**src/rtl/alu_pkg.sv**
```systemverilog
// Shared types and constants for the ALU operation sequencer.
package alu_pkg;

    // Sequencer FSM states; each state names what the ALU-side outputs carry.
    typedef enum logic [1:0] {
        IDLE    = 2'd0,
        ISSUE_A = 2'd1,
        ISSUE_B = 2'd2,
        HOLD    = 2'd3
    } seq_state_t;

    // INP_VALID encodings.
    localparam logic [1:0] IV_NONE = 2'b00;
    localparam logic [1:0] IV_A    = 2'b01;
    localparam logic [1:0] IV_B    = 2'b10;
    localparam logic [1:0] IV_BOTH = 2'b11;

    // Arithmetic-mode command codes (MODE=1).
    typedef enum logic [3:0] {
        CMD_ADD     = 4'd0,
        CMD_SUB     = 4'd1,
        CMD_ADD_CIN = 4'd2,
        CMD_SUB_CIN = 4'd3,
        CMD_INC_A   = 4'd4,
        CMD_DEC_A   = 4'd5,
        CMD_INC_B   = 4'd6,
        CMD_DEC_B   = 4'd7,
        CMD_CMP     = 4'd8,
        CMD_MUL_INC = 4'd9,
        CMD_MUL_SHL = 4'd10
    } arith_cmd_t;

    // Logical-mode command codes (MODE=0).
    typedef enum logic [3:0] {
        CMD_AND  = 4'd0,
        CMD_NAND = 4'd1,
        CMD_OR   = 4'd2,
        CMD_NOR  = 4'd3,
        CMD_XOR  = 4'd4,
        CMD_XNOR = 4'd5,
        CMD_NOTA = 4'd6,
        CMD_NOTB = 4'd7
    } logic_cmd_t;

    // Multiply commands need idle cycles after their last beat.
    function automatic logic is_mul(input logic mode, input logic [3:0] cmd);
        return mode && ((cmd == CMD_MUL_INC) || (cmd == CMD_MUL_SHL));
    endfunction

endpackage

```
**src/rtl/alu_op_sequencer_if.sv**
```systemverilog
// Request and ALU-side signal bundle for the ALU operation sequencer.
interface alu_op_sequencer_if #(
    parameter int WIDTH = 8
);
    logic             EN;
    logic             REQ_VALID;
    logic             REQ_READY;
    logic             REQ_MODE;
    logic [3:0]       REQ_CMD;
    logic [WIDTH-1:0] REQ_OPA;
    logic [WIDTH-1:0] REQ_OPB;
    logic             REQ_CIN;
    logic             REQ_SPLIT;
    logic [1:0]       INP_VALID;
    logic             MODE;
    logic [3:0]       CMD;
    logic             CE;
    logic [WIDTH-1:0] OPA;
    logic [WIDTH-1:0] OPB;
    logic             CIN;
    logic [15:0]      ISSUE_CNT;

    modport master (
        output EN, REQ_VALID, REQ_MODE, REQ_CMD, REQ_OPA, REQ_OPB, REQ_CIN, REQ_SPLIT,
        input  REQ_READY, INP_VALID, MODE, CMD, CE, OPA, OPB, CIN, ISSUE_CNT
    );

    modport slave (
        input  EN, REQ_VALID, REQ_MODE, REQ_CMD, REQ_OPA, REQ_OPB, REQ_CIN, REQ_SPLIT,
        output REQ_READY, INP_VALID, MODE, CMD, CE, OPA, OPB, CIN, ISSUE_CNT
    );
endinterface

```
**src/rtl/alu_req_fifo.sv**
```systemverilog
// Request FIFO: DEPTH entries of WIDTH bits, full blocks pushes even when popping.
module alu_req_fifo #(
    parameter int WIDTH = 8,
    parameter int DEPTH = 4
) (
    input  logic             CLK,
    input  logic             RST_N,
    input  logic             push,
    input  logic             pop,
    input  logic [WIDTH-1:0] wdata,
    output logic [WIDTH-1:0] rdata,
    output logic             full,
    output logic             empty
);
    localparam int AW = $clog2(DEPTH);

    logic [WIDTH-1:0] mem [DEPTH];
    logic [AW-1:0]    wr_ptr;
    logic [AW-1:0]    rd_ptr;
    logic [AW:0]      count;
    logic             do_push;
    logic             do_pop;

    assign full    = (count == (AW+1)'(DEPTH));
    assign empty   = (count == '0);
    assign do_push = push && !full;
    assign do_pop  = pop && !empty;
    assign rdata   = mem[rd_ptr];

    // Pointer and occupancy bookkeeping.
    always_ff @(posedge CLK or negedge RST_N) begin
        if (!RST_N) begin
            wr_ptr <= '0;
            rd_ptr <= '0;
            count  <= '0;
        end else begin
            if (do_push) wr_ptr <= wr_ptr + 1'b1;
            if (do_pop)  rd_ptr <= rd_ptr + 1'b1;
            case ({do_push, do_pop})
                2'b10:   count <= count + 1'b1;
                2'b01:   count <= count - 1'b1;
                default: ;
            endcase
        end
    end

    // Storage write; contents need no reset because occupancy gates every read.
    always_ff @(posedge CLK) begin
        if (do_push) mem[wr_ptr] <= wdata;
    end
endmodule

```
**src/rtl/alu_op_sequencer.sv**
```systemverilog
// Sequences buffered ALU requests into registered operand beats for the ALU.
module alu_op_sequencer
    import alu_pkg::*;
#(
    parameter int WIDTH   = 8,
    parameter int DEPTH   = 4,
    parameter int MUL_GAP = 2
) (
    input logic               CLK,
    input logic               RST_N,
    alu_op_sequencer_if.slave bus
);
    localparam int              REQ_W    = 2*WIDTH + 7;
    localparam int              GAP_W    = (MUL_GAP > 1) ? $clog2(MUL_GAP) : 1;
    localparam logic [GAP_W-1:0] GAP_LOAD = GAP_W'((MUL_GAP > 0) ? MUL_GAP - 1 : 0);
    localparam bit              HAS_GAP  = (MUL_GAP > 0);

    logic [REQ_W-1:0] wdata;
    logic [REQ_W-1:0] head;
    logic             fifo_full;
    logic             fifo_empty;
    logic             push;
    logic             pop;
    logic             ready_ok;

    seq_state_t       state_q, state_d;
    logic [GAP_W-1:0] hold_q, hold_d;
    logic             tail_q, tail_d;
    logic [WIDTH-1:0] pend_q, pend_d;
    logic [1:0]       iv_q, iv_d;
    logic             mode_q, mode_d;
    logic [3:0]       cmd_q, cmd_d;
    logic [WIDTH-1:0] opa_q, opa_d;
    logic [WIDTH-1:0] opb_q, opb_d;
    logic             cin_q, cin_d;
    logic [15:0]      cnt_q, cnt_d;
    logic             ce_q;
    logic             slot;

    logic             head_split;
    logic             head_cin;
    logic             head_mode;
    logic [3:0]       head_cmd;
    logic [WIDTH-1:0] head_opa;
    logic [WIDTH-1:0] head_opb;

    assign wdata = {bus.REQ_SPLIT, bus.REQ_CIN, bus.REQ_MODE, bus.REQ_CMD, bus.REQ_OPA, bus.REQ_OPB};
    assign {head_split, head_cin, head_mode, head_cmd, head_opa, head_opb} = head;

    assign bus.REQ_READY = ready_ok && !fifo_full;
    assign push          = bus.REQ_VALID && bus.REQ_READY;

    alu_req_fifo #(
        .WIDTH (REQ_W),
        .DEPTH (DEPTH)
    ) u_fifo (
        .CLK   (CLK),
        .RST_N (RST_N),
        .push  (push),
        .pop   (pop),
        .wdata (wdata),
        .rdata (head),
        .full  (fifo_full),
        .empty (fifo_empty)
    );

    // Keeps REQ_READY low until the first clock edge after reset release.
    always_ff @(posedge CLK or negedge RST_N) begin
        if (!RST_N) ready_ok <= 1'b0;
        else        ready_ok <= 1'b1;
    end

    // Next-state and next-output decision; tail_q marks a just-issued final multiply beat.
    always_comb begin
        state_d = state_q;
        hold_d  = hold_q;
        tail_d  = tail_q;
        pend_d  = pend_q;
        iv_d    = IV_NONE;
        mode_d  = mode_q;
        cmd_d   = cmd_q;
        opa_d   = opa_q;
        opb_d   = opb_q;
        cin_d   = cin_q;
        cnt_d   = cnt_q;
        pop     = 1'b0;
        slot    = 1'b0;

        if (bus.EN) begin
            case (state_q)
                IDLE, ISSUE_B: begin
                    if (tail_q) begin
                        state_d = HOLD;
                        hold_d  = GAP_LOAD;
                        tail_d  = 1'b0;
                    end else begin
                        slot = 1'b1;
                    end
                end
                ISSUE_A: begin
                    iv_d    = IV_B;
                    opb_d   = pend_q;
                    cnt_d   = cnt_q + 16'd1;
                    tail_d  = HAS_GAP && is_mul(mode_q, cmd_q);
                    state_d = ISSUE_B;
                end
                HOLD: begin
                    if (hold_q == '0) slot = 1'b1;
                    else              hold_d = hold_q - 1'b1;
                end
                default: ;
            endcase

            if (slot) begin
                state_d = IDLE;
                tail_d  = 1'b0;
                if (!fifo_empty) begin
                    pop    = 1'b1;
                    mode_d = head_mode;
                    cmd_d  = head_cmd;
                    opa_d  = head_opa;
                    cin_d  = head_cin;
                    if (head_split) begin
                        iv_d    = IV_A;
                        pend_d  = head_opb;
                        state_d = ISSUE_A;
                    end else begin
                        iv_d   = IV_BOTH;
                        opb_d  = head_opb;
                        cnt_d  = cnt_q + 16'd1;
                        tail_d = HAS_GAP && is_mul(head_mode, head_cmd);
                    end
                end
            end
        end
    end

    // State, hold counter and registered ALU-side outputs.
    always_ff @(posedge CLK or negedge RST_N) begin
        if (!RST_N) begin
            state_q <= IDLE;
            hold_q  <= '0;
            tail_q  <= 1'b0;
            pend_q  <= '0;
            iv_q    <= IV_NONE;
            mode_q  <= 1'b0;
            cmd_q   <= '0;
            opa_q   <= '0;
            opb_q   <= '0;
            cin_q   <= 1'b0;
            cnt_q   <= '0;
            ce_q    <= 1'b0;
        end else begin
            state_q <= state_d;
            hold_q  <= hold_d;
            tail_q  <= tail_d;
            pend_q  <= pend_d;
            iv_q    <= iv_d;
            mode_q  <= mode_d;
            cmd_q   <= cmd_d;
            opa_q   <= opa_d;
            opb_q   <= opb_d;
            cin_q   <= cin_d;
            cnt_q   <= cnt_d;
            ce_q    <= bus.EN;
        end
    end

    assign bus.INP_VALID = iv_q;
    assign bus.MODE      = mode_q;
    assign bus.CMD       = cmd_q;
    assign bus.OPA       = opa_q;
    assign bus.OPB       = opb_q;
    assign bus.CIN       = cin_q;
    assign bus.ISSUE_CNT = cnt_q;
    assign bus.CE        = ce_q;
endmodule

```
**src/flat_wrapper.sv**
```systemverilog
// flat-port wrapper written by rule: the top's interface ports become plain ports
module alu_op_sequencer_flat import alu_pkg::*;
#(
    parameter int WIDTH   = 8,
    parameter int DEPTH   = 4,
    parameter int MUL_GAP = 2
)
  (CLK, RST_N, bus_EN, bus_REQ_VALID, bus_REQ_MODE, bus_REQ_CMD, bus_REQ_OPA, bus_REQ_OPB, bus_REQ_CIN, bus_REQ_SPLIT, bus_REQ_READY, bus_INP_VALID, bus_MODE, bus_CMD, bus_CE, bus_OPA, bus_OPB, bus_CIN, bus_ISSUE_CNT);
  alu_op_sequencer_if #(.WIDTH(WIDTH)) bus_i ();
  input logic CLK;
  input logic RST_N;
  input wire logic [$bits(bus_i.EN)-1:0] bus_EN;
  input wire logic [$bits(bus_i.REQ_VALID)-1:0] bus_REQ_VALID;
  input wire logic [$bits(bus_i.REQ_MODE)-1:0] bus_REQ_MODE;
  input wire logic [$bits(bus_i.REQ_CMD)-1:0] bus_REQ_CMD;
  input wire logic [$bits(bus_i.REQ_OPA)-1:0] bus_REQ_OPA;
  input wire logic [$bits(bus_i.REQ_OPB)-1:0] bus_REQ_OPB;
  input wire logic [$bits(bus_i.REQ_CIN)-1:0] bus_REQ_CIN;
  input wire logic [$bits(bus_i.REQ_SPLIT)-1:0] bus_REQ_SPLIT;
  output wire logic [$bits(bus_i.REQ_READY)-1:0] bus_REQ_READY;
  output wire logic [$bits(bus_i.INP_VALID)-1:0] bus_INP_VALID;
  output wire logic [$bits(bus_i.MODE)-1:0] bus_MODE;
  output wire logic [$bits(bus_i.CMD)-1:0] bus_CMD;
  output wire logic [$bits(bus_i.CE)-1:0] bus_CE;
  output wire logic [$bits(bus_i.OPA)-1:0] bus_OPA;
  output wire logic [$bits(bus_i.OPB)-1:0] bus_OPB;
  output wire logic [$bits(bus_i.CIN)-1:0] bus_CIN;
  output wire logic [$bits(bus_i.ISSUE_CNT)-1:0] bus_ISSUE_CNT;
  assign bus_i.EN = bus_EN;
  assign bus_i.REQ_VALID = bus_REQ_VALID;
  assign bus_i.REQ_MODE = bus_REQ_MODE;
  assign bus_i.REQ_CMD = bus_REQ_CMD;
  assign bus_i.REQ_OPA = bus_REQ_OPA;
  assign bus_i.REQ_OPB = bus_REQ_OPB;
  assign bus_i.REQ_CIN = bus_REQ_CIN;
  assign bus_i.REQ_SPLIT = bus_REQ_SPLIT;
  assign bus_REQ_READY = bus_i.REQ_READY;
  assign bus_INP_VALID = bus_i.INP_VALID;
  assign bus_MODE = bus_i.MODE;
  assign bus_CMD = bus_i.CMD;
  assign bus_CE = bus_i.CE;
  assign bus_OPA = bus_i.OPA;
  assign bus_OPB = bus_i.OPB;
  assign bus_CIN = bus_i.CIN;
  assign bus_ISSUE_CNT = bus_i.ISSUE_CNT;
  alu_op_sequencer #(.WIDTH(WIDTH), .DEPTH(DEPTH), .MUL_GAP(MUL_GAP)) u_core (.CLK(CLK), .RST_N(RST_N), .bus(bus_i));
endmodule
```
**config.mk**
```make
export PLATFORM = ihp-sg13g2
export DESIGN_NAME = alu_op_sequencer_flat
export DESIGN_NICKNAME = d
export VERILOG_FILES = /design/src/rtl/alu_pkg.sv /design/src/rtl/alu_op_sequencer_if.sv /design/src/rtl/alu_req_fifo.sv /design/src/rtl/alu_op_sequencer.sv /design/src/flat_wrapper.sv
export SDC_FILE = /design/constraint.sdc
export NUM_CORES = 1
export LEC_CHECK = 0
export BUFFER_PORTS_ARGS = -buffer_cell sg13g2_buf_2
export CELL_PAD_IN_SITES_DETAIL_PLACEMENT = 0
export CELL_PAD_IN_SITES_GLOBAL_PLACEMENT = 1
export CORE_MARGIN = 25
export CORE_UTILIZATION = 30
export CTS_CLUSTER_DIAMETER = 50
export DETAILED_ROUTE_END_ITERATION = 7
export HOLD_SLACK_MARGIN = 0.06
export PLACE_DENSITY_LB_ADDON = 0.1
export SKIP_CTS_REPAIR_TIMING = 1
export SYNTH_ARGS = -nofsm -noshare
export SYNTH_HDL_FRONTEND = slang
export SYNTH_SLANG_ARGS = --single-unit
```
**constraint.sdc**
```tcl
create_clock -name CLK -period 3.2 [get_ports CLK]
set_clock_uncertainty 0.1 [all_clocks]
set_input_delay 0.48 -clock CLK [delete_from_list [all_inputs] [get_ports CLK]]
set_output_delay 0.48 -clock CLK [all_outputs]
set_load 0.05 [all_outputs]
```
After elaboration in Yosys (flattened, before gate mapping)
Memory sizes are Yosys's and may differ from the RTL's.
Index checks and enable logic that the tools add are counted.
{"block": "word_totals", "regBits": 61, "latch_bits": 0, "mem_bits_rw": 92, "mem_bits_ro": 0, "input_bits": 27, "output_inout_bits": 42, "wordCells": 92, "mem_count": 1}
{"name": "u_core.u_fifo.mem", "words": 4, "width": 23, "rd": 1, "rd_ports_with_merged_regs": 0, "write_ports": 1, "line_no": "alu_req_fifo.sv:17", "text": "logic [WIDTH-1:0] mem [DEPTH];"}
{"block": "op_classes", "n_addsub": 6, "multipliers": 0, "div_mod_pow": 0, "order_cmp": 0, "n_eq_ne": 12, "shifts": 0, "muxes": 35, "bitwise": 1, "reduce_logical": 21}
{"cell": "16-bit two-way mux", "n": 4}
{"cell": "8-bit two-way mux", "n": 4}
{"cell": "16-bit by 1-bit adder with 16-bit output (second input constant)", "n": 1}
{"cell": "4-bit equality test (second input constant)", "n": 4}
{"cell": "2-bit two-way mux", "n": 8}
{"cell": "1-bit two-way mux", "n": 14}
{"cell": "3-bit AND reduction", "n": 3}
{"cell": "2-bit equality test (second input constant)", "n": 3}
{"cell": "1-bit logical AND", "n": 6}
{"cell": "1-bit one-hot mux with 2 select lines", "n": 3}
{"cell": "3-bit one-hot mux with 2 select lines", "n": 1}
{"cell": "2-bit by 1-bit adder with 2-bit output (second input constant)", "n": 2}
{"cell": "2-bit by 1-bit equality test with 1-bit output (second input constant)", "n": 2}
{"cell": "2-bit one-hot mux with 2 select lines", "n": 1}
{"cell": "4-bit AND reduction", "n": 1}
{"cell": "2-bit nonzero test", "n": 2}
{"cell": "3-bit by 1-bit adder with 3-bit output (second input constant)", "n": 1}
{"cell": "3-bit equality test (second input constant)", "n": 1}
{"cell": "3-bit logical NOT", "n": 1}
{"cell": "3-bit by 1-bit != test with 1-bit output (second input constant)", "n": 1}
{"cell": "3-bit nonzero test", "n": 1}
{"cell": "3-bit by 1-bit subtractor with 3-bit output (second input constant)", "n": 1}
{"cell": "1-bit logical NOT", "n": 2}
{"cell": "2-bit logical NOT", "n": 1}
{"cell": "other kinds (6)", "n": 7}

Depth between registers and ports, before layout
Gate-level depths: netlist of the first run.
{"block": "depth", "depth_word": 9, "ltp_mapped": 9, "ltp_nobuf": 5}

Cells and area by module
Synthesis of the first run repeated with hierarchy kept, for this count alone.
{"block": "unflattened", "cells_unflattened": 468, "hier_area_um2": 12384.8}
{"mod": "alu_req_fifo", "instances": 1, "cells_per_inst": 273, "area_each_um2": 8121.3, "seq_area_each_um2": 4849.9}
{"mod": "alu_op_sequencer", "instances": 1, "cells_per_inst": 195, "area_each_um2": 4263.5, "seq_area_each_um2": 2645.4}

Worst setup path after synthesis of the first run
OpenSTA, ideal clock, no wires.
{"block": "synth_timing", "path_kind": "register to register", "from": "register u_core.u_fifo.count[0]", "to": "memory u_core.u_fifo.mem[0][10] (netlist bit)", "setup_time_ps": 122, "arrival_time_ps": 1415, "required_time_ps": 2978, "setup_slack_ps": 1563, "stages_incl_launch_ff": 8, "n_path_buf": 2, "synth_period_minus_slack_ps": 1637, "path_cell_list": "dfrbpq_1 buf_8 nor2_1 a21oi_1 nand2_1 nor3_2 buf_8 mux2_1"}
{"block": "synth_via", "elab_chain_cells": 7}
{"item": "start, declared", "line_no": "alu_req_fifo.sv:20", "text": "logic [AW:0] count;"}
{"item": "start signal, assigned", "line_no": "alu_req_fifo.sv:40", "text": "2'b10: count <= count + 1'b1;"}
{"item": "start signal, assigned", "line_no": "alu_req_fifo.sv:41", "text": "2'b01: count <= count - 1'b1;"}
{"item": "3-bit equality test", "line_no": "alu_req_fifo.sv:24", "text": "assign full = (count == (AW+1)'(DEPTH));"}
{"item": "1-bit logical NOT", "line_no": "alu_op_sequencer.sv:50", "text": "assign bus.REQ_READY = ready_ok && !fifo_full;"}
{"item": "1-bit logical AND", "line_no": "alu_op_sequencer.sv:50"}
{"item": "via bus_REQ_READY", "line_no": "flat_wrapper.sv:20", "text": "output wire logic [$bits(bus_i.REQ_READY)-1:0] bus_REQ_READY;"}
{"item": "1-bit logical AND", "line_no": "alu_op_sequencer.sv:51", "text": "assign push = bus.REQ_VALID && bus.REQ_READY;"}
{"item": "1-bit logical AND", "line_no": "alu_req_fifo.sv:26", "text": "assign do_push = push && !full;"}
{"item": "1-bit two-way mux", "line_no": "alu_req_fifo.sv:49", "text": "if (do_push) mem[wr_ptr] <= wdata;"}
{"item": "1-bit two-way mux (implied by the code)", "line_no": "alu_req_fifo.sv:49"}
{"item": "end, declared", "line_no": "alu_req_fifo.sv:17"}
The timed path passes the listed nets, and every way through them passes these cells.

Worst setup path in the final report of the first run
{"block": "layout_timing", "from": "register u_core.u_fifo.rd_ptr[0]", "to": "register u_core.cnt_q[15], in the netlist u_core.bus.ISSUE_CNT[15]"}
{"block": "layout_via", "elab_chain_cells": 4}
{"item": "start, declared", "line_no": "alu_req_fifo.sv:19", "text": "logic [AW-1:0] rd_ptr;"}
{"item": "start signal, assigned", "line_no": "alu_req_fifo.sv:38", "text": "if (do_pop) rd_ptr <= rd_ptr + 1'b1;"}
{"item": "memory read 4 x 23 bit"}
{"item": "16-bit two-way mux", "line_no": "alu_op_sequencer.sv:123", "text": "if (head_split) begin"}
{"item": "16-bit two-way mux", "line_no": "alu_op_sequencer.sv:117", "text": "if (!fifo_empty) begin"}
{"item": "16-bit two-way mux", "line_no": "alu_op_sequencer.sv:114", "text": "if (slot) begin"}
{"item": "end signal, assigned", "line_no": "alu_op_sequencer.sv:164", "text": "cnt_q <= cnt_d;"}
{"item": "end, declared", "line_no": "alu_op_sequencer.sv:36", "text": "logic [15:0] cnt_q, cnt_d;"}
No other way between the ends.
A chain may end at the register's enable or synchronous reset.

==> metrics.yaml, run 1 <==
wl_metal4_um: 39
first_iter_violations: 117
critPathArrivalTime_ns: 2.03
cp-end-kind: "register"
run_status: "finished with violations"
min_path_type: "input pin to register"
die_area_um2: 63500
wl_metal2_um: 11100
grt_pass1_vias: 4530
final_cell_area_um2: 14900
ys_warn_count: 1
grt_usage: 0.0457
p_per_area_nw_per_um2: 556
swShare: 0.236
violations: "fanout limit"
ios: 69
postRouteAntennaNets: 0
whs_ns: 0.159
synth_top_area_share: 0.612
htreeDepth: 5
via_count: 3855
antenna_found_initial: 0
clock_latency_ns: 0.37
routed_via_density: 5.69
synth_cell_types: 30
routed_wl_um: 21500
p_comb_frac: 0.243
min_period_ns: 1.89
internal_power_mw: 6.34
fin_crit_sh: 0.591
setup_violations: 0
floorplan.initialDensity: 0.304
hold_viol: 0
num-nets-final: 699
path_max_fanout: 8
area_delta_synth_final_pct: 21.9
row_count: 53
ir_drop_uv: 5270
switching_power_mw: 1.95
synth_seq_cells: 153
p_leak_nw: 1690
setup_slack_ns: 1.31
tns_ns: 0
grt_pass1_wl_um: 33100
syn_area_um2: 12200
preCtsSetupSlack_ns: 1.15
drv_cap: 0
worstMarginPinSlew_ns: 0.514
wl_metal3_um: 10300
insertedDiodeCount: 0
clock_path_buffers: 3
yosys.area.top_type: "dfrbpq_1"
layout-drive-gt1-share: 0.183
placed_area_um2: 13400
rsz0062_at_grt: "no"
nWellTaps: 0
post_drt_wl_per_cell_um: 31.8
cts_made_buffers: 49
drv_fanout: 1
drt-pass1-iter-count: 3
synthTopCellsByArea: "dfrbpq_1 61%, mux2_1 17%, mux4_1 7.2%"
remaining_drc_errors: 0
clkPwrFrac: 0.259
gp_congestion: 0.484
crit_type: "register to register"
numClockSinks: 153
relSlewSlack: 0.795
dieHeight_um: 252
synthCells: 452
grt_max_degree: 17
ys_seq_area_frac: 0.612
io_buffers: 68
seq_power_share: 0.498
clkTransAtPathRegs_ns: 0.03
die_w_um: 252
design.core.area_um2: 40300
root_buffer: "buf_8"
crit_required_ns: 3.34
drv_slew: 0
postSynthAreaPerCell_um2: 27.1
dp.final_hpwl_um: 15900
clock.fmax_mhz: 529
finish.utilization: 0.370
start_kind: "register"
cts_tree: "done"
overflow: 0
==> through the flow <==
step                      total power [mW]  cells
after floorplan                       5.74    544
after global placement                6.19    621
after detailed placement              6.22    621
after CTS                             8.40    677
after global routing                  8.70    677
final                                 8.29    677
==> sequential cells by signal, indices dropped and copies added (netlist names), 2 cells and up <==
name                  count
u_core.u_fifo.mem        92
u_core.bus.ISSUE_CNT     16
u_core.bus.OPA            8
u_core.bus.OPB            8
u_core.pend_q             8
u_core.bus.CMD            4
u_core.u_fifo.count       3
u_core.bus.INP_VALID      2
u_core.state_q            2
u_core.u_fifo.rd_ptr      2
u_core.u_fifo.wr_ptr      2
==> cell families after synthesis <==
kind of cell    after synthesis  share of synthesized area
compound gates               28                     0.0228
buf+inv                      45                     0.0418
xor+xnor                     26                     0.0308
simple gates                 60                     0.0483
flops                       153                      0.612
other cells                   1                   0.000593
mux                         139                      0.243
==> worst paths after layout <==
| check | from | to | slack, ns | depth (start not counted) |
|---|---|---|---|---|
| min in group asynchronous | RST_N | u_core.bus.OPB[4]$_DFFE_PN0P_ | 0.19 | 1 |
| hold / removal | bus_EN | u_core.bus.CE$_DFF_PN0_ | 0.16 | 1 |
| setup / recovery | u_core.u_fifo.rd_ptr[0]$_DFFE_PN0P_ | u_core.bus.ISSUE_CNT[15]$_DFFE_PN0P_ | 1.31 | 6 |
| setup reg to reg | u_core.u_fifo.rd_ptr[0]$_DFFE_PN0P_ | u_core.bus.ISSUE_CNT[15]$_DFFE_PN0P_ | 1.31 | 6 |
| hold reg to reg | u_core.bus.ISSUE_CNT[15]$_DFFE_PN0P_ | u_core.bus.ISSUE_CNT[15]$_DFFE_PN0P_ | 0.17 | 1 |
| max in group asynchronous | RST_N | u_core.bus.OPA[6]$_DFFE_PN0P_ | 1.98 | 4 |
==> cell usage after synthesis <==
library cell and number:
o21ai_1 13, buf_1 7, nand2_1 18, xnor2_1 18, xor2_1 8, buf_2 9, a22oi_1 8, and2_1 2
and3_1 1, buf_16 1, nand4_1 6, nand3b_1 4, nand3_1 3, nor4_2 3, buf_4 6, mux2_1 116
nand2b_1 2, nor2b_1 1, a21oi_1 5, mux4_1 23, nor3_2 4, a221oi_1 2, dfrbpq_1 153, nor4_1 1
inv_1 15, or2_1 1, nor2_1 10, buf_8 7, tiehi 1, nor3_1 4
==> layout by cell type, fill, tap and decap left out, drive strengths merged <==
cell type and n:
buf 156, dfrbpq 153, mux2 116, tiehi 93, mux4 23, inv 22
nand2 18, xnor2 18, o21ai 13, nor2 10, xor2 8, a22oi 8
nor3 8, nand4 6, a21oi 5, nand3b 4, nor4 4, nand3 3
and2 2, a221oi 2, nand2b 2, or2 1, nor2b 1, and3 1
==> area by class of cell <==
type | instances | area [um2]
clock buffers | 49 | 1500
clock inverters | 7 | 38.1
fillers | 2466 | 25400
inverters | 15 | 81.6
multi-input cells | 253 | 4230
flip-flops and latches | 153 | 7500
tie cells | 93 | 675
repair buffers | 107 | 900
==> layer usage <==
layer,vias up,share of wire,global-route usage
Metal1,2124,-,-
Metal4,0,0.0018,0
Metal2,1725,0.52,0.104
Metal3,6,0.48,0.0812
Metal5,-,0,0
==> power by group through the flow <==
stage	Combinational [mW]	Sequential [mW]	Clock, mW
2_1_floorplan	1.43	4.31	0
3_3_place_gp	2.04	4.15	0
3_5_place_dp	2.06	4.17	0
4_1_cts	2.07	4.15	2.18
5_1_grt	2.21	4.22	2.27
6_report	2.01	4.13	2.15
==> worst max-delay path: stages, from the launching register on <==
cell	delay, ns
dfrbpq_1	0.40
mux4_1	0.37
a221oi_1	0.21
o21ai_1	0.18
buf_1	0.21
nor4_2	0.18
xor2_1	0.12
(Power assumes the default switching activity.)
==> inputs of run 2 (changes only) <==
==> constraint.sdc (replaced) <==
create_clock -name CLK -period 1.6 [get_ports CLK]
set_clock_uncertainty 0.1 [all_clocks]
set_input_delay 0.24 -clock CLK [delete_from_list [all_inputs] [get_ports CLK]]
set_output_delay 0.24 -clock CLK [all_outputs]
set_load 0.05 [all_outputs]
==> run 2 against run 1 <==
Effect of this change:
- the run still ends with fanout limit unresolved
- first-iteration DRC count up 5.1%
- combinational power up 110%
- largest power group unchanged
- sequential share of layout area down 2.0 points
- die area unchanged
- worst hold slack better by 0.011 ns
- power up 100%
- clock-buffer cell count unchanged
- maximum frequency up 27%
- critical path type unchanged
- critical path depth unchanged
==> metrics.yaml, run 2 (synthesis gave the netlist of run 1 again) <==
post_drt_wl_per_cell_um: 30.5  # -4.0%
grt_pass1_vias: 4456  # -1.6%
overflow: 0  # unchanged
remaining_drc_errors: 0  # unchanged
fin_crit_sh: 0.928  # +0.338
cp-end-kind: "register"
metal2_usage: 0.110  # +0.00681
p_leak_nw: 1660  # -1.8%
antenna_found_initial: 0  # unchanged
grt_pass1_wl_um: 33600  # +1.5%
grt.busiest_layer: "Metal2"
postRouteAntennaNets: 0  # unchanged
drv_fanout: 1  # unchanged
crit_type: "register to register"
slowest_delay_ns: 0.28  # -0.12 ns
violations: "fanout limit"
ir_drop_uv: 12000  # +130%
clkTransAtPathRegs_ns: 0.03  # about the same
p_per_area_nw_per_um2: 1070  # +93%
path_max_fanout: 7  # -1
instances_no_fill: 716  # +5.8%
first_iter_violations: 123  # +5.1%
row_count: 53  # unchanged
timing.rr.start: "u_core.u_fifo.rd_ptr[0]$_DFFE_PN0P_"
floorplan.initialDensity: 0.304  # unchanged
design.core.area_um2: 40300  # unchanged
r2r_slack_ns: 0.11  # -1.20 ns
critPathArrivalTime_ns: 1.63  # -0.40 ns
use_metal3: 0.0798  # -0.00143
grt_max_degree: 17  # unchanged
num-nets-final: 738  # +5.6%
insertedDiodeCount: 0  # unchanged
run_status: "finished with violations"
drt-pass1-iter-count: 4  # +1
switching_power_mw: 3.92  # +100%
worstMarginPinSlew_ns: 0.358  # -0.156 ns
tns_ns: 0  # unchanged
setup_slack_ns: 0.114  # -1.20 ns
start_kind: "register"
rsz0062_at_grt: "no"
reg2regPathDepth: 6  # unchanged
min_to: "u_core.bus.ISSUE_CNT[15]$_DFFE_PN0P_"
relSlewSlack: 0.857  # +0.0622
min_path_type: "register to register"
clkPwrFrac: 0.257  # -0.002
finish.utilization: 0.386  # +0.0153
largest_register: "u_core.u_fifo.mem"
nWellTaps: 0  # unchanged
setup_violations: 0  # unchanged
dieHeight_um: 252  # unchanged
io_buffers: 68  # unchanged
hold_viol: 0  # unchanged
cts_tree: "done"
drv_slew: 0  # unchanged
clock_path_buffers: 3  # unchanged
clock_latency_ns: 0.37  # about the same
clock.fmax_mhz: 673  # +27%
preCtsSetupSlack_ns: 0.105  # -1.05 ns
routed_via_density: 5.63  # -1.1%
r2r_end: "u_core.tail_q$_DFFE_PN0P_"
ios: 69  # unchanged
path_cells: "buf_1, buf_2, mux4_1, nor2_1, nand4_1, o21ai_1"
dp.cells: 634  # +2.1%
grt_usage: 0.0468  # +0.00111
layout-drive-gt1-share: 0.203  # +0.0194
cts_made_buffers: 49  # unchanged
min_from: "u_core.bus.ISSUE_CNT[15]$_DFFE_PN0P_"
gr-usage-metal4: 0  # unchanged
crit_family: "buffers and inverters"
crit_buf_inv: 2  # +1
internal_power_mw: 12.8  # +100%
final_common_cell: "dfrbpq_1"
min_path_cells: 1  # unchanged
crit_path_top_delay_cell: "mux4_1"
drv_cap: 0  # unchanged
via_count: 4031  # +4.6%
crit_required_ns: 1.74  # -1.60 ns
routed_wl_um: 21800  # +1.6%
seq_power_share: 0.493  # -0.005
root_buffer: "buf_8"
numClockSinks: 153  # unchanged
p_comb_frac: 0.250  # +0.007
swShare: 0.235  # -0.000735
min_period_ns: 1.49  # -0.405 ns
htreeDepth: 5  # unchanged
gp_congestion: 0.486  # +0.46%
dp.final_hpwl_um: 16300  # +2.8%
die_area_um2: 63500  # unchanged
area_delta_synth_final_pct: 26.9
most-common-layout-cells: "153 x dfrbpq_1, 116 x mux2_1, 93 x tiehi, 81 x buf_2, 35 x buf_8"
largest_reg_flops: 92  # unchanged
die_w_um: 252  # unchanged
-- run 2: cell type report --
| class | instances | area, um2 |
|---|---|---|
| clock buffer | 49 | 1500 |
| clock inverter | 7 | 38.1 |
| fill | 2457 | 24800 |
| inverter | 15 | 81.6 |
| multi-input combinational | 253 | 4230 |
| sequential | 153 | 7500 |
| tie | 93 | 675 |
| timing repair buffer | 146 | 1510 |
-- run 2: routing by layer --
layer   vias up  wire [um]
Metal5        -          0
Metal4        0         80
Metal3       13      10300
Metal2     1819      11500
Metal1     2199          -
-- run 2: worst register-to-register path: cells and delay by family (launching register included) --
family,cells,stage delay (ns)
mux,1,0.28
simple gates,2,0.20
flops,1,0.20
compound gates,1,0.09
buf+inv,2,0.49
-- run 2: power groups by stage --
stage	registers [mW]	clock network, mW	logic, mW
3_5_place_dp	8.30	0	4.22
5_1_grt	8.39	4.54	4.55
2_1_floorplan	8.61	0	2.86
6_report	8.23	4.28	4.18
4_1_cts	8.26	4.35	4.24
3_3_place_gp	8.28	0	4.20
-- run 2: through the flow --
step           hold WS [ns]  total power [mW]  cell area (um2)
2_1_floorplan         0.172              11.5            12900
3_5_place_dp          0.168              12.5            13600
6_report              0.170              16.7            15500
3_3_place_gp          0.167              12.5            13600
5_1_grt               0.197              17.5            15500
4_1_cts              -0.112              16.9            15100
-- run 2: how the worst max path moves through the flow --
stage,start,cells after the start,to,slack [ns]
4_1_cts,u_core.u_fifo.rd_ptr[0]$_DFFE_PN0P_,6,u_core.tail_q$_DFFE_PN0P_,0.10
3_3_place_gp,u_core.u_fifo.rd_ptr[0]$_DFFE_PN0P_,6,u_core.tail_q$_DFFE_PN0P_,0.09
6_report,u_core.u_fifo.rd_ptr[0]$_DFFE_PN0P_,6,u_core.tail_q$_DFFE_PN0P_,0.11
2_1_floorplan,u_core.u_fifo.count[0]$_DFFE_PN0P_,9,u_core.u_fifo.mem[2][10]$_DFFE_PP_,0.17
3_5_place_dp,u_core.u_fifo.rd_ptr[0]$_DFFE_PN0P_,6,u_core.tail_q$_DFFE_PN0P_,0.11
5_1_grt,u_core.u_fifo.rd_ptr[0]$_DFFE_PN0P_,6,u_core.tail_q$_DFFE_PN0P_,0.02
==> inputs of run 3 (changes only) <==
==> constraint.sdc (replaced) <==
create_clock -name CLK -period 1.9 [get_ports CLK]
set_clock_uncertainty 0.1 [all_clocks]
set_input_delay 0.285 -clock CLK [delete_from_list [all_inputs] [get_ports CLK]]
set_output_delay 0.285 -clock CLK [all_outputs]
set_load 0.05 [all_outputs]
==> run 3 against run 2 <==
Effect of this change:
- the run still ends with fanout limit unresolved
- power decreased by 16%
- sequential power decreased by 16%
- sequential cell count unchanged
- register-to-register slack improved by 0.20 ns
- cell count decreased by 0.70%
- cell area decreased by 0.72%
- sequential share of layout area increased by 0.35 points
- combinational power decreased by 17%
- non-clock buffer count decreased by 5
- clock power decreased by 16%
- clock-buffer cell count unchanged
- first-iteration DRC count decreased by 3.3%
==> metrics.yaml, run 3 (synthesis gave the netlist of run 1 again) <==
wl_metal2_um: 11000  # -4.3%
layout-drive-gt1-share: 0.190  # -0.0126
r2r_slack_ns: 0.32  # +0.20 ns
relSlewSlack: 0.817  # -0.0402
grt_usage: 0.0458  # -0.00104
grt_pass1_wl_um: 33000  # -1.8%
timing.rr.start: "u_core.u_fifo.count[0]$_DFFE_PN0P_"
first_iter_violations: 119  # -3.3%
dp.cells: 630  # -0.63%
tns_ns: 0  # unchanged
crit_start: "u_core.u_fifo.count[0]$_DFFE_PN0P_"
clock_latency_ns: 0.37  # about the same
endpoint: "u_core.u_fifo.mem[0][16]$_DFFE_PP_"
remaining_drc_errors: 0  # unchanged
worstMarginPinSlew_ns: 0.459  # +0.101 ns
nWellTaps: 0  # unchanged
io_buffers: 68  # unchanged
die_area_um2: 63500  # unchanged
postRouteAntennaNets: 0  # unchanged
routed_wl_um: 21600  # -0.95%
grt_pass1_vias: 4533  # +1.7%
die_w_um: 252  # unchanged
clock_path_buffers: 3  # unchanged
dieHeight_um: 252  # unchanged
drt-pass1-iter-count: 4  # unchanged
cts_tree: "done"
cts_made_buffers: 49  # unchanged
largest_register: "u_core.u_fifo.mem"
critPathArrivalTime_ns: 1.73  # +0.10 ns
rsz0062_at_grt: "no"
start_kind: "register"
ir_drop_uv: 8790  # -27%
placed_area_um2: 13500  # -0.71%
drv_fanout: 1  # unchanged
wl_metal4_um: 132  # +65%
area_delta_synth_final_pct: 26.0
final_common_cell: "dfrbpq_1"
htreeDepth: 5  # unchanged
grt_max_degree: 17  # unchanged
path_cells: "nor2_1, a21oi_1, nand2_1, nor3_2, buf_4, mux2_1"
insertedDiodeCount: 0  # unchanged
largest_reg_flops: 92  # unchanged
antenna_found_initial: 0  # unchanged
crit_type: "register to register"
r2r_end: "u_core.u_fifo.mem[0][16]$_DFFE_PP_"
row_count: 53  # unchanged
ios: 69  # unchanged
post_drt_wl_per_cell_um: 30.4  # -0.25%
routed_via_density: 5.64  # +0.18%
design.core.area_um2: 40300  # unchanged
dp.final_hpwl_um: 16100  # -1.6%
fin_crit_sh: 0.832  # -0.0960
whs_ns: 0.182  # +0.0119 ns
nFillCells: 2438  # -0.77%
via_count: 4010  # -0.52%
drv_slew: 0  # unchanged
floorplan.initialDensity: 0.304  # unchanged
run_status: "finished with violations"
crit_path_top_delay_cell: "nor3_2"
wl_metal3_um: 10500  # +2.3%
setup_slack_ns: 0.318  # +0.204 ns
overflow: 0  # unchanged
min_path_type: "register to register"
instances_no_fill: 711  # -0.70%
final_cell_area_um2: 15400  # -0.72%
path_max_fanout: 8  # +1
gp_congestion: 0.491  # +1.0%
clock.fmax_mhz: 632  # -6.1%
setup_violations: 0  # unchanged
root_buffer: "buf_8"
p_per_area_nw_per_um2: 909  # -15%
p_leak_nw: 1660  # +0.41%
num-nets-final: 733  # -0.68%
crit_required_ns: 2.05  # +0.31 ns
hold_viol: 0  # unchanged
reg2regPathDepth: 6  # unchanged
min_period_ns: 1.58  # +0.0961 ns
cp-end-kind: "register"
drv_cap: 0  # unchanged
clkTransAtPathRegs_ns: 0.02  # about the same
most-common-layout-cells: "153 x dfrbpq_1, 116 x mux2_1, 93 x tiehi, 77 x buf_2, 37 x buf_1"
slowest_delay_ns: 0.31  # +0.03 ns
violations: "fanout limit"
numClockSinks: 153  # unchanged
preCtsSetupSlack_ns: 0.297  # +0.192 ns
[run 3: through the flow]
stage | utilization | total power, mW
6_report | 0.383 | 14.0
5_1_grt | 0.383 | 14.7
4_1_cts | 0.373 | 14.2
3_5_place_dp | 0.334 | 10.5
3_3_place_gp | 0.334 | 10.5
2_1_floorplan | - | 9.66
[run 3: metal layers]
| layer | vias up | share of wire | GRT usage |
|---|---|---|---|
| Metal5 | - | 0 | 0 |
| Metal4 | 0 | 0.0061 | 0 |
| Metal3 | 15 | 0.49 | 0.0819 |
| Metal2 | 1802 | 0.51 | 0.103 |
| Metal1 | 2193 | - | - |
[run 3: how the worst min path moves through the flow]
stage,start,to,depth (start not counted)
6_report,u_core.bus.OPB[2]$_DFFE_PN0P_,u_core.bus.OPB[2]$_DFFE_PN0P_,2
5_1_grt,u_core.bus.OPB[2]$_DFFE_PN0P_,u_core.bus.OPB[2]$_DFFE_PN0P_,2
4_1_cts,bus_EN,u_core.bus.CE$_DFF_PN0_,1
3_5_place_dp,u_core.bus.OPB[2]$_DFFE_PN0P_,u_core.bus.OPB[2]$_DFFE_PN0P_,2
3_3_place_gp,u_core.bus.ISSUE_CNT[15]$_DFFE_PN0P_,u_core.bus.ISSUE_CNT[15]$_DFFE_PN0P_,1
2_1_floorplan,u_core.u_fifo.count[1]$_DFFE_PN0P_,u_core.u_fifo.count[1]$_DFFE_PN0P_,1
[run 3: power breakdown]
part	internal [mW]	switching (mW)
logic	1.84	1.65
clock network	2.50	1.10
registers	6.38	0.548
total	10.7	3.30
[run 3: layout make-up]
cell class              instances  area [um2]  share of cell area
flip-flops and latches        153        7500               0.486
multi-input cells             253        4230               0.274
clock buffers                  49        1500              0.0975
repair buffers                141        1400              0.0910
tie cells                      93         675              0.0437
inverters                      15        81.6             0.00529
clock inverters                 7        38.1             0.00247
[run 3: critical path: cells and delay by family (launching register included)]
| family | cells | cell delay, ns |
|---|---|---|
| AND/OR/NAND/NOR | 3 | 0.54 |
| multiplexers | 1 | 0.17 |
| flip-flops | 1 | 0.23 |
| AO/OA/AOI/OAI | 1 | 0.17 |
| buffers and inverters | 1 | 0.25 |
